==> src/rtl/cmd_stream_encoder.sv <==
`default_nettype none
// ============================================================================
// Module   : cmd_stream_encoder
// Purpose  : Host-side transmitter for the byte-serial register-write command
//            stream. Parallel (reg, value) write requests are buffered in a
//            small FIFO. Each request is sent as two bytes, one per clock:
//            the opcode byte {reg, OPCODE}, then the data byte. IDLE_BYTE is
//            driven whenever no command is in flight.
// Ports    : clk         - clock, all state updates on posedge
//            rst_n       - synchronous active-low reset
//            req_valid   - write request present
//            req_ready   - FIFO can accept a request (= !full, combinational)
//            req_reg     - destination register index
//            req_data    - value to write
//            cmd_byte    - serialized command bus (registered)
//            cmd_valid   - cmd_byte carries an opcode or data byte (registered)
//            busy        - FIFO non-empty or a command is in flight
//            fifo_level  - current FIFO occupancy
// Revision : 1.0 - initial release
// ============================================================================
module cmd_stream_encoder #(
  parameter int         FIFO_DEPTH = 4,
  parameter int         GAP_CYCLES = 0,
  parameter logic [3:0] OPCODE     = 4'b0001,
  parameter logic [7:0] IDLE_BYTE  = 8'h00
) (
  input  logic                          clk,
  input  logic                          rst_n,
  input  logic                          req_valid,
  output logic                          req_ready,
  input  logic [3:0]                    req_reg,
  input  logic [7:0]                    req_data,
  output logic [7:0]                    cmd_byte,
  output logic                          cmd_valid,
  output logic                          busy,
  output logic [$clog2(FIFO_DEPTH):0]   fifo_level
);

  localparam int           AW       = $clog2(FIFO_DEPTH);
  localparam logic [AW:0]  FULL_LVL = (AW+1)'(FIFO_DEPTH);
  localparam logic [3:0]   GAP_LOAD = 4'(GAP_CYCLES);

  typedef enum logic [1:0] {
    S_IDLE = 2'd0,
    S_OP   = 2'd1,
    S_DATA = 2'd2,
    S_GAP  = 2'd3
  } state_t;

  // FIFO storage: each entry is {reg[3:0], data[7:0]}
  logic [11:0]   mem [FIFO_DEPTH];
  logic [AW-1:0] wr_ptr;
  logic [AW-1:0] rd_ptr;
  logic          full;
  logic          empty;
  logic          push;
  logic          pop;
  logic [11:0]   head;

  state_t        state;
  logic [3:0]    gap_cnt;
  logic [7:0]    cur_data;   // data byte of the in-flight command

  assign full      = (fifo_level == FULL_LVL);
  assign empty     = (fifo_level == '0);
  assign req_ready = !full;
  assign push      = req_valid && req_ready;
  assign head      = mem[rd_ptr];
  assign busy      = !empty || (state != S_IDLE);

  // Pop decision mirrors the FSM transitions that start a new command.
  always_comb begin
    pop = 1'b0;
    case (state)
      S_IDLE:  pop = !empty;
      S_DATA:  pop = (GAP_CYCLES == 0) && !empty;
      S_GAP:   pop = (gap_cnt == 4'd1) && !empty;
      default: pop = 1'b0;
    endcase
  end

  // Storage carries no reset; gating the write on rst_n keeps requests
  // presented during reset from landing anywhere.
  always_ff @(posedge clk) begin
    if (rst_n && push) begin
      mem[wr_ptr] <= {req_reg, req_data};
    end
  end

  // Pointers are AW bits wide and wrap naturally; the extra level bit
  // separates full from empty.
  always_ff @(posedge clk) begin
    if (!rst_n) begin
      wr_ptr     <= '0;
      rd_ptr     <= '0;
      fifo_level <= '0;
    end else begin
      if (push) wr_ptr <= wr_ptr + 1'b1;
      if (pop)  rd_ptr <= rd_ptr + 1'b1;
      case ({push, pop})
        2'b10:   fifo_level <= fifo_level + 1'b1;
        2'b01:   fifo_level <= fifo_level - 1'b1;
        default: fifo_level <= fifo_level;
      endcase
    end
  end

  // Serializer. The state names what cmd_byte shows in the same cycle, so
  // each transition also loads the byte for the state being entered. On a
  // pop the opcode byte is built straight from the FIFO head and the data
  // byte is latched so later FIFO traffic cannot disturb the command.
  always_ff @(posedge clk) begin
    if (!rst_n) begin
      state     <= S_IDLE;
      gap_cnt   <= '0;
      cur_data  <= '0;
      cmd_byte  <= IDLE_BYTE;
      cmd_valid <= 1'b0;
    end else begin
      case (state)
        S_IDLE: begin
          if (pop) begin
            cur_data  <= head[7:0];
            cmd_byte  <= {head[11:8], OPCODE};
            cmd_valid <= 1'b1;
            state     <= S_OP;
          end else begin
            cmd_byte  <= IDLE_BYTE;
            cmd_valid <= 1'b0;
          end
        end
        S_OP: begin
          cmd_byte  <= cur_data;
          cmd_valid <= 1'b1;
          state     <= S_DATA;
        end
        S_DATA: begin
          if (GAP_CYCLES > 0) begin
            gap_cnt   <= GAP_LOAD;
            cmd_byte  <= IDLE_BYTE;
            cmd_valid <= 1'b0;
            state     <= S_GAP;
          end else if (pop) begin
            cur_data  <= head[7:0];
            cmd_byte  <= {head[11:8], OPCODE};
            cmd_valid <= 1'b1;
            state     <= S_OP;
          end else begin
            cmd_byte  <= IDLE_BYTE;
            cmd_valid <= 1'b0;
            state     <= S_IDLE;
          end
        end
        S_GAP: begin
          if (gap_cnt == 4'd1) begin
            if (pop) begin
              cur_data  <= head[7:0];
              cmd_byte  <= {head[11:8], OPCODE};
              cmd_valid <= 1'b1;
              state     <= S_OP;
            end else begin
              cmd_byte  <= IDLE_BYTE;
              cmd_valid <= 1'b0;
              state     <= S_IDLE;
            end
          end else begin
            gap_cnt   <= gap_cnt - 1'b1;
            cmd_byte  <= IDLE_BYTE;
            cmd_valid <= 1'b0;
          end
        end
        default: begin
          cmd_byte  <= IDLE_BYTE;
          cmd_valid <= 1'b0;
          state     <= S_IDLE;
        end
      endcase
    end
  end

endmodule
`default_nettype wire
==> config.mk <==
export PLATFORM = ihp-sg13g2
export DESIGN_NAME = cmd_stream_encoder
export DESIGN_NICKNAME = d
export VERILOG_FILES = /design/src/rtl/cmd_stream_encoder.sv
export SDC_FILE = /design/constraint.sdc
export NUM_CORES = 1
export LEC_CHECK = 0
export BUFFER_PORTS_ARGS = -buffer_cell sg13g2_buf_1
export CELL_PAD_IN_SITES_DETAIL_PLACEMENT = 1
export CELL_PAD_IN_SITES_GLOBAL_PLACEMENT = 1
export CORE_MARGIN = 30
export CORE_UTILIZATION = 50
export CTS_CLUSTER_DIAMETER = 100
export DETAILED_ROUTE_END_ITERATION = 16
export GPL_ROUTABILITY_DRIVEN = 1
export GPL_TIMING_DRIVEN = 0
export PLACE_DENSITY_LB_ADDON = 0.1
export SLEW_MARGIN = 0
export SYNTH_ARGS = -nofsm -noshare
export SYNTH_HDL_FRONTEND = slang
export SYNTH_SLANG_ARGS = --single-unit
==> constraint.sdc <==
create_clock -name clk -period 3.5 [get_ports clk]
set_input_delay 0.175 -clock clk [delete_from_list [all_inputs] [get_ports clk]]
set_output_delay 0.175 -clock clk [all_outputs]
set_load 0.01 [all_outputs]
# Word level (Yosys, flattened, before mapping)
# Memories as Yosys holds them, arrays and structs flattened. A register that Yosys moved wholly into a read port is not among the register bits.
# Cells that the tools add are included.
[word_totals]
regBits = 30
latch_bits = 0
ram_bits = 48
rom_bits = 0
input_bits = 15
out_inout_bits = 14
mem_count = 1
[memory_table]
columns = ["name", "depth", "word_bits", "rd", "rd_ports_with_merged_regs", "write_ports", "line_no", "source"]
rows = [
  ["mem", 4, 12, 1, 1, 1, "51", "logic [11:0] mem [FIFO_DEPTH];"],
]
[classes]
add_sub_neg = 5
multipliers = 0
div_mod_pow = 0
n_lt_le_gt_ge = 0
eq_ne = 9
shifts = 0
mux = 19
n_bitwise = 1
reduce_logical = 15
[ops]
columns = ["op", "count"]
rows = [
  ["$mux W8", 4],
  ["$pmux W8 S3", 1],
  ["$pmux W8 S2", 1],
  ["$mux W2", 4],
  ["$pmux W2 S4", 1],
  ["$eq A2 B2 Y1 const B", 3],
  ["$pmux W3 S2", 1],
  ["$reduce_and A2 Y1", 3],
  ["$reduce_bool A2 Y1", 3],
  ["$mux W1", 5],
  ["$add A2 B1 Y2 const B", 2],
  ["$eq A2 B1 Y1 const B", 2],
  ["$eq A4 B1 Y1 const B", 1],
  ["$ne A2 B2 Y1 const B", 2],
  ["$sub A4 B1 Y4 const B", 1],
  ["$add A3 B1 Y3 const B", 1],
  ["$eq A3 B3 Y1 const B", 1],
  ["$logic_and A1 B1 Y1", 3],
  ["$logic_not A3 Y1", 1],
  ["$pmux W1 S3", 1],
  ["$sub A3 B1 Y3 const B", 1],
  ["$logic_not A1 Y1", 2],
  ["$logic_not A2 Y1", 1],
  ["$pmux W1 S2", 1],
  ["3 further kinds", 3],
]

# Depth between registers and ports, before layout
# Gate-level depths: netlist (run 1).
[logic_depth]
ltp_word = 7
depth_mapped = 6
ltp_nobuf = 5

# Worst setup path before layout (run 1)
# OpenSTA, ideal clock, no wires.
[synth_path]
path_kind = "flip-flop to flip-flop"
start = "register fifo_level[2]"
end = "memory mem[1][10]"
setup_time_ps = 122
t_arrival_ps = 1086
setup_slack_ps = 2292
path_stages_with_launch = 7
path_buffers = 1
synth_period_minus_slack_ps = 1208
path_cell_list = "dfrbpq_1 -> nor2b_1 -> nand2b_1 -> and4_1 -> nor2b_1 -> buf_4 -> mux2_1"
[synth_between]
elab_chain_cells = 6
[synth_lines]
columns = ["element", "line_no", "source"]
rows = [
  ["start, declared", "36", "output logic [$clog2(FIFO_DEPTH):0] fifo_level"],
  ["start signal, assigned", "101", "2'b10: fifo_level <= fifo_level + 1'b1;"],
  ["start signal, assigned", "102", "2'b01: fifo_level <= fifo_level - 1'b1;"],
  ["start signal, assigned", "103", "default: fifo_level <= fifo_level;"],
  ["$eq A3 B3 Y1", "64", "assign full = (fifo_level == FULL_LVL);"],
  ["$logic_not A1 Y1", "66", "assign req_ready = !full;"],
  ["named net req_ready", "30", "output logic req_ready,"],
  ["$logic_and A1 B1 Y1", "67", "assign push = req_valid && req_ready;"],
  ["$logic_and A1 B1 Y1", "85", "if (rst_n && push) begin"],
  ["$mux W1", "85", ""],
  ["$mux W1 (implied by the code)", "86", "mem[wr_ptr] <= {req_reg, req_data};"],
  ["end, declared", "51", ""],
]
# The timed path passes the listed nets, and every way through them passes these cells.

# Worst setup path after layout (run 1)
[layout_path]
start = "input rst_n"
end = "memory mem[0][4]"
[layout_between]
elab_chain_cells = 3
[layout_lines]
columns = ["element", "line_no", "source"]
rows = [
  ["start, declared", "28", "input logic rst_n,"],
  ["$logic_and A1 B1 Y1", "85", ""],
  ["$mux W1", "85", ""],
  ["$mux W1 (implied by the code)", "86", ""],
]
# No other way between the ends.

==> results of run 1 <==
[logic make-up after synthesis]
group	count (synthesis)	synth area share [%]
xor+xnor	5	1.12
simple gates	70	9.42
buf+inv	21	3.00
compound gates	30	4.71
other cells	1	0.112
mux	62	21.1
flops	80	60.6
[final cells by class]
cell class | count | area (µm²)
fill | 749 | 5110
buffer | 13 | 151
inverter | 8 | 43.5
tie | 80 | 581
timing repair buffer | 40 | 299
multi-input combinational | 167 | 2350
sequential | 80 | 3920
clock buffer | 17 | 392
[cells in the final DEF, fill, tap and decap left out, drive strengths merged]
master,instances
dlygate4sd3,1
tiehi,80
and4,1
a221oi,2
a21oi,16
nor2b,5
a22oi,5
nand2,14
xor2,2
dfrbpq,80
nand3b,1
a21o,2
xnor2,3
nor3,9
nand2b,9
nand3,6
nor4,1
nor2,17
buf,69
mux2,50
mux4,12
and2,6
o21ai,5
inv,8
nand4,1
[routing by layer]
| metal | share of wire (%) | up-vias |
|---|---|---|
| Metal1 | - | 1229 |
| Metal2 | 59 | 995 |
| Metal3 | 41 | 11 |
| Metal4 | 0.27 | 0 |
| Metal5 | 0 | - |
[power groups by stage]
stage                     sequential (mW)  clock (mW)  combinational [mW]
after floorplan                      1.54           0               0.224
after global placement               1.56           0               0.273
after detailed placement             1.56           0               0.285
after CTS                            1.55       0.587               0.288
after global routing                 1.56       0.618               0.312
final                                1.55       0.573               0.285
[critical path: stages]
cell           delay, ns
dlygate4sd3_1       0.34
buf_2               0.09
buf_1               0.16
inv_1               0.09
buf_1               0.18
nor4_2              0.24
buf_2               0.18
buf_1               0.27
mux2_1              0.24
[flip-flops by register name, indices dropped and copies added (netlist names), named ones only]
name	flops
fifo_level	3
cur_data	8
state	2
rd_ptr	2
gap_cnt	4
mem	48
cmd_byte	8
cmd_valid	1
wr_ptr	2
[worst max-delay path by stage]
stage | start | end | slack [ns] | cells past startpoint
after CTS | rst_n | mem[0][4] | 1.73 | 9
final | rst_n | mem[0][4] | 1.74 | 9
after detailed placement | rst_n | mem[0][4] | 1.73 | 8
after floorplan | fifo_level[2] | mem[1][10] | 2.29 | 6
after global routing | rst_n | mem[0][4] | 1.64 | 9
after global placement | fifo_level[2] | mem[1][6] | 2.15 | 6
[per-stage QoR]
stage	area [µm²]	cells	hold WS [ns]	setup slack, ns
floorplan	7050	348	0.255	2.29
global placement	7240	375	0.265	2.15
detailed placement	7330	387	0.264	1.73
CTS	7740	405	0.0561	1.73
global route	7740	405	0.0505	1.64
finish	7740	405	0.0718	1.74
==> qor.txt, run 1 <==
first-pass GRT wire length - 16.9 mm
worst-case reg-to-reg path depth - 7
status - finished, violations left
slew of the pin with the lowest slew margin - 0.425 ns
period utilization - 50.2%
pin count of the biggest net entering global routing - 17
post-DP HPWL - 8.35 mm
DIE AREA - 30200 µm²
initial core utilization - 50.4%
hold-fix buffers at CTS - 1
Pre-antenna DRT Iters - 4
Max Freq - 0.569 GHz
Combinational Power Share - 11.9%
total global-route track usage - 5.03%
Synth Cell Area - 6470 µm²
TritonCTS clock tree - done
Final nets - 422
synthesis-to-finish area growth - 19.5%
Main synth FF type - dfrbpq_1
origin of the critical flop-to-flop path - fifo_level[2]
clk_skew - 0.00379 ns
Row Count - 30
I/O Pins - 29
number of CTS-inserted buffers - 17
Worst-Skew Late Latency - 0.33 ns
vias in the first global route - 2491
Critical Path End Type - register
Switching Share - 16.8%
post-layout min period - 1.76 ns
Setup Fix Bufs, Post-CTS - 0
data required time at the worst endpoint - 3.71 ns
WHS Path Cells - 2
Final setup viols - 0
core area - 12800 µm²
synthesized flop and latch total - 80
Die X - 174 µm
Net Sw Power - 405 µW
Post-synth top cells - dfrbpq_1 (80), mux2_1 (50), nor2_1 (17), a21oi_1 (15), nand2_1 (14)
tap cells - 0
diode count - 0
RSZ-0062 raised after global routing - no
Avg Inst Size Synth - 24.1 µm²
PostCTS Resize Cnt - 0
final hold vios - 0
Clock transition at path regs - 0.03 ns
Hold Path Class - in -> reg
Pleak - 330 nW
proportion of layout cells with a drive suffix above 1 - 7.16%
CTS Buffer Depth - 2
Hold Crit Endpoint - mem[3][3]
height of the die - 174 µm
failing checks - max-fanout violations
clock sinks - 80
r2r setup slk - 1.88 ns
Overall Power - 2.41 mW
routed wl Metal4 - 29 µm
I/O Buffers - 27
Final Wtd Congestion - 0.480
area share of the largest cell type after synthesis - 60.6%
DR iter-0 viols - 85
Max-slew headroom - 83.1%
Max Cap Viol - 0
min-delay src - req_data[3]
most numerous cell in the Yosys netlist - dfrbpq_1
# DRC - 0
CP Launch Type - primary input
cell count after synthesis - 269
ANT nets after route - 0
htree depth - 4
Metal4 Resource Use GR - 0%
Max VDD drop - 2630 µV
mean routed wirelength per cell - 26.6 µm
register area share after synthesis - 60.6%
Power Dens Cells - 311 nW/µm²
Setup Crit Path Kind - in -> reg
Yosys top cell by area - dfrbpq_1
synth top area cells - dfrbpq_1 (61%), mux2_1 (14%), mux4_1 (7.1%)
Vias/cell - 5.52
max-fanout violation count - 1
DR vias - 2235
Clock Tree Root - buf_4
Worst EP arrival - 1.97 ns
Seq pwr share - 64.3%
internal power - 2.00 mW
setup TNS - 0 ns
WL Metal3 - 4.43 mm
Metal2 global-route usage - 13.2%
Yosys cell types - 29
grt ovf - 0
most crowded layer after global routing - Metal2
RR Endpoint - mem[1][8]
Clock Power Share - 23.8%
Metal3 Use GR - 7.56%
Max Slew Vio Count - 0
Synth Warn # - 1
critical path fanouts, max - 8
wl on Metal2 - 6.32 mm
Post-Route WL - 10.8 mm
final core utilization - 60.2%
initial antenna violation count - 0
No activity file was read; power rests on OpenSTA's default activity.
==> run 2: changes to the inputs <==
CORE_UTILIZATION = 45   (was 50)
clock period = 1.5 ns   (was 3.5 ns; I/O delays follow)
==> run 2 against run 1 <==
  * The flow still finishes with violations (max-fanout violations)
  * Via count grew 4.8%
  * Count of clock-buffer cells in the layout is the same
  * Register-to-register slack lost 1.8 ns
  * Critical path depth shrank 2
  * Clock power grew 130%
  * Sequential share of layout area shrank 1.7 points
  * Non-clock buffer count grew 17
  * Design area grew 3.4%
  * Critical endpoint is now mem[0][3]
  * Largest cell class unchanged
==> qor.txt, run 2 (synthesis results as in run 1) <==
Final nets - 439
# DRC - 0
clock sinks - 80
clk_skew - 0.00428 ns
area of the multi-input gates - 2360 µm²
dpl ws - -0.138 ns
post-DP HPWL - 8.47 mm
post-layout min period - 1.39 ns
Row Count - 31
setup TNS - 0 ns
commonest non-fill, non-tap cells in the layout - dfrbpq_1 (80), tiehi (80), mux2_1 (50), buf_1 (43), buf_8 (18)
Die X - 180 µm
Max-slew headroom - 86.3%
Max Freq - 0.721 GHz
Largest register FFs - 48
Pre-antenna DRT Iters - 4
pin count of the biggest net entering global routing - 17
Max VDD drop - 11400 µV
Largest regs - mem (48), cmd_byte (8), cur_data (8)
Worst EP arrival - 1.60 ns
total global-route track usage - 5.10%
Placed Cells - 387
failing checks - max-fanout violations
Critical Path End Type - register
DIE AREA - 32400 µm²
Pleak - 388 nW
slew of the pin with the lowest slew margin - 0.345 ns
DR vias - 2342
grt ovf - 0
TritonCTS clock tree - done
Power Dens Cells - 707 nW/µm²
Most flops, register - mem
DR iter-0 viols - 87
Final setup viols - 0
proportion of layout cells with a drive suffix above 1 - 8.29%
ANT nets after route - 0
critical path fanouts, max - 7
final setup margin - 0.114 ns
initial core utilization - 46.2%
Vias/cell - 5.55
I/O Pins - 29
height of the die - 180 µm
number of CTS-inserted buffers - 17
Clock Tree Root - buf_4
vias in the first global route - 2617
data required time at the worst endpoint - 1.72 ns
period utilization - 92.4%
Seq. cell area - 3920 µm²
number of fill cells - 828
final hold vios - 0
initial antenna violation count - 0
Post-Route WL - 11.4 mm
Max Slew Vio Count - 0
tap cells - 0
CTS Buffer Depth - 2
Hold Path Class - in -> reg
Setup Crit Path Kind - reg -> reg
I/O Buffers - 27
Max Cap Viol - 0
Clock transition at path regs - 0.03 ns
CP Launch Type - register
mean routed wirelength per cell - 26.9 µm
status - finished, violations left
Overall Power - 5.65 mW
htree depth - 4
synthesis-to-finish area growth - 23.6%
diode count - 0
Final Non-Filler Cells - 422
first-pass GRT wire length - 17.8 mm
Worst-Skew Late Latency - 0.33 ns
Final Wtd Congestion - 0.485
max-fanout violation count - 1
core area - 14000 µm²
==> run 2: cell types whose count changed in the layout (fill, tap and decap cells not counted) <==
cell and delta:
buf_2 +2, dlygate4sd3_1 +12, nor2b_2 +1, nor2b_1 -1, buf_4 +3
==> run 2: layout make-up <==
cell class,instances,share of cell area [%]
Tie cell,80,7.26
Multi-Input combinational cell,167,29.4
Timing Repair Buffer,57,6.96
Clock buffer,17,4.90
Inverter,8,0.544
Buffer,13,1.88
Sequential cell,80,49.0
==> run 2: stage by stage <==
stage               util, %  instance area (µm²)  hold WS [ns]
floorplan                 -                 7050         0.204
global placement       51.7                 7240         0.264
detailed placement     52.3                 7330         0.253
CTS                    56.8                 7950        0.0715
global route           57.1                 8000        0.0847
finish                 57.1                 8000        0.0834
==> run 2: worst max-delay path, stage by stage (launching register included) <==
cell and delay (ns):
dfrbpq_1 0.23, nor2b_1 0.11, nand2b_1 0.10, nand2_1 0.12, nor4_2 0.24, buf_2 0.15
buf_1 0.14, mux2_1 0.19
==> run 2: repair_timing <==
action                                  4_1_cts  5_1_grt
endpoints found under the setup margin       30       31
setup buffers                                 1        4
hold buffers                                 13        0
pin swaps                                     1        2
resized for setup                             5        4
gates cloned                                  0        0
hold endpoints to repair                     50        0
==> run 2: report_power, final <==
| part | internal, mW | switching, mW | total (mW) |
|---|---|---|---|
| clock | 0.803 | 0.541 | 1.34 |
| sequential | 3.46 | 0.150 | 3.61 |
| combinational | 0.426 | 0.273 | 0.699 |
==> run 2: path summary, 6_finish.rpt <==
kind | startpoint | endpoint | slack (ns) | cells past startpoint
worst min register to register | cur_data[2] | cmd_byte[2] | 0.27 | 1
worst max register to register | fifo_level[2] | mem[0][3] | 0.11 | 7
worst max-delay path | fifo_level[2] | mem[0][3] | 0.11 | 7
worst min-delay path | rst_n | cur_data[0] | 0.08 | 4
==> run 2: layer usage <==
| metal | vias up | track usage, % | routed length, µm |
|---|---|---|---|
| Metal1 | 1262 | - | - |
| Metal2 | 1072 | 13.5 | 6570 |
| Metal3 | 8 | 7.60 | 4700 |
| Metal4 | 0 | 0 | 78 |
| Metal5 | - | 0 | 0 |
==> run 3: changes to the inputs <==
CELL_PAD_IN_SITES_DETAIL_PLACEMENT = 0   (was 1)
GPL_TIMING_DRIVEN = default   (was 0)
==> run 3 against run 2 <==
  * Critical path depth is 1 lower
  * The flow still finishes with violations (max-fanout violations)
  * Via count is 5.0% lower
  * Hold slack worse by 0.055 ns
  * Maximum frequency is 0.96% lower
  * Count of clock-buffer cells in the layout stayed put
  * Critical path type unchanged
==> qor.txt, run 3 (synthesis results as in run 1) <==
RSZ-0062 raised after global routing - no
CP peak stage delay - 0.35 ns
DR iter-0 viols - 76
# DRC - 0
TritonCTS clock tree - done
Pre-antenna DRT Iters - 4
Row Count - 31
Clock Tree Root - buf_4
Clock transition at path regs - 0.03 ns
core area - 14000 µm²
post-DP HPWL - 7.18 mm
clock sinks - 80
Die X - 180 µm
Final nets - 429
Setup Crit Path Kind - reg -> reg
Max Cap Viol - 0
first-pass GRT wire length - 15.3 mm
ANT nets after route - 0
tap cells - 0
height of the die - 180 µm
Post-Route WL - 9.55 mm
I/O Buffers - 28
proportion of layout cells with a drive suffix above 1 - 6.31%
Largest regs - mem (48), cmd_byte (8), cur_data (8)
CP Launch Type - register
clk_skew - 0.00209 ns
period utilization - 93.3%
critical path fanouts, max - 8
Worst-Skew Late Latency - 0.33 ns
setup TNS - 0 ns
number of fill cells - 735
crit path cell chain - nor2b_1 -> nand2b_1 -> and4_1 -> nor2b_1 -> buf_8 -> mux2_1
max-fanout violation count - 1
pin count of the biggest net entering global routing - 17
Setup Fix Bufs, Post-CTS - 0
DR vias - 2226
total global-route track usage - 4.30%
final hold vios - 0
Max VDD drop - 6660 µV
Final setup viols - 0
Pleak - 427 nW
I/O Pins - 29
Most flops, register - mem
status - finished, violations left
failing checks - max-fanout violations
Worst EP arrival - 1.61 ns
initial antenna violation count - 0
post-layout min period - 1.40 ns
vias in the first global route - 2474
Power Dens Cells - 710 nW/µm²
htree depth - 4
Max-slew headroom - 84.7%
number of CTS-inserted buffers - 17
Hold Path Class - in -> reg
Overall Power - 5.59 mW
initial core utilization - 46.2%
synthesis-to-finish area growth - 21.7%
PostCTS Resize Cnt - 0
diode count - 0
Vias/cell - 5.40
Critical Path End Type - register
slew of the pin with the lowest slew margin - 0.384 ns
DIE AREA - 32400 µm²
Max Slew Vio Count - 0
Final Wtd Congestion - 0.482
CP dominant cell by count - nor2b_1
data required time at the worst endpoint - 1.71 ns
Max Freq - 0.715 GHz
commonest non-fill, non-tap cells in the layout - dfrbpq_1 (80), tiehi (80), mux2_1 (50), buf_1 (42), buf_8 (18)
mean routed wirelength per cell - 23.2 µm
Largest register FFs - 48
grt ovf - 0
CTS Buffer Depth - 2
slowest CP cell - nor2b_1
run 3: what timing repair did:
| action | CTS | global route |
|---|---|---|
| endpoints found under the hold margin | 48 | 0 |
| hold buffers | 12 | 0 |
| setup endpoints to repair | 0 | 0 |
run 3: power breakdown:
group	total (mW)	switching, mW	internal (mW)
clock network	1.33	0.525	0.802
logic	0.643	0.236	0.407
registers	3.62	0.156	3.46
total	5.59	0.916	4.67
run 3: path summary, 6_finish.rpt:
kind                      start           to  slack (ns)  cells past startpoint
setup / recovery  fifo_level[2]    mem[1][6]        0.10                      6
hold / removal            rst_n    wr_ptr[1]        0.03                      3
setup reg to reg  fifo_level[2]    mem[1][6]        0.10                      6
hold reg to reg     cur_data[1]  cmd_byte[1]        0.27                      1
run 3: routing by layer:
layer	share of wire, %	up-vias	GRT usage (%)	wire length [µm]
Metal5	0	-	0	0
Metal2	53	984	10.5	5090
Metal3	46	6	7.08	4440
Metal1	-	1236	-	-
Metal4	0.22	0	0	21
run 3: critical path, delay by kind of cell (launching register included):
family	cells	cell delay, ns
and+or+nand+nor	4	0.71
DFF	1	0.23
buffers and inverters	1	0.19
muxes	1	0.16
run 3: per-stage QoR:
| stage | cells | worst slack [ns] | hold WS [ns] | cell area [µm²] | utilization, % |
|---|---|---|---|---|---|
| finish | 412 | 0.101 | 0.0281 | 7880 | 56.2 |
| global placement | 383 | 0.197 | 0.262 | 7290 | 52.0 |
| CTS | 412 | 0.132 | 0.0230 | 7880 | 56.2 |
| detailed placement | 383 | 0.144 | 0.264 | 7290 | 52.0 |
| floorplan | 348 | 0.292 | 0.204 | 7050 | - |
| global route | 412 | 0.0420 | 0.0433 | 7880 | 56.2 |
run 3: area by class of cell:
class	instances	area (µm²)	area share [%]
clock buffer	17	392	4.98
inverter	8	43.5	0.553
multi-input combinational	167	2350	29.9
sequential	80	3920	49.8
tie	80	581	7.37
timing repair buffer	60	590	7.49
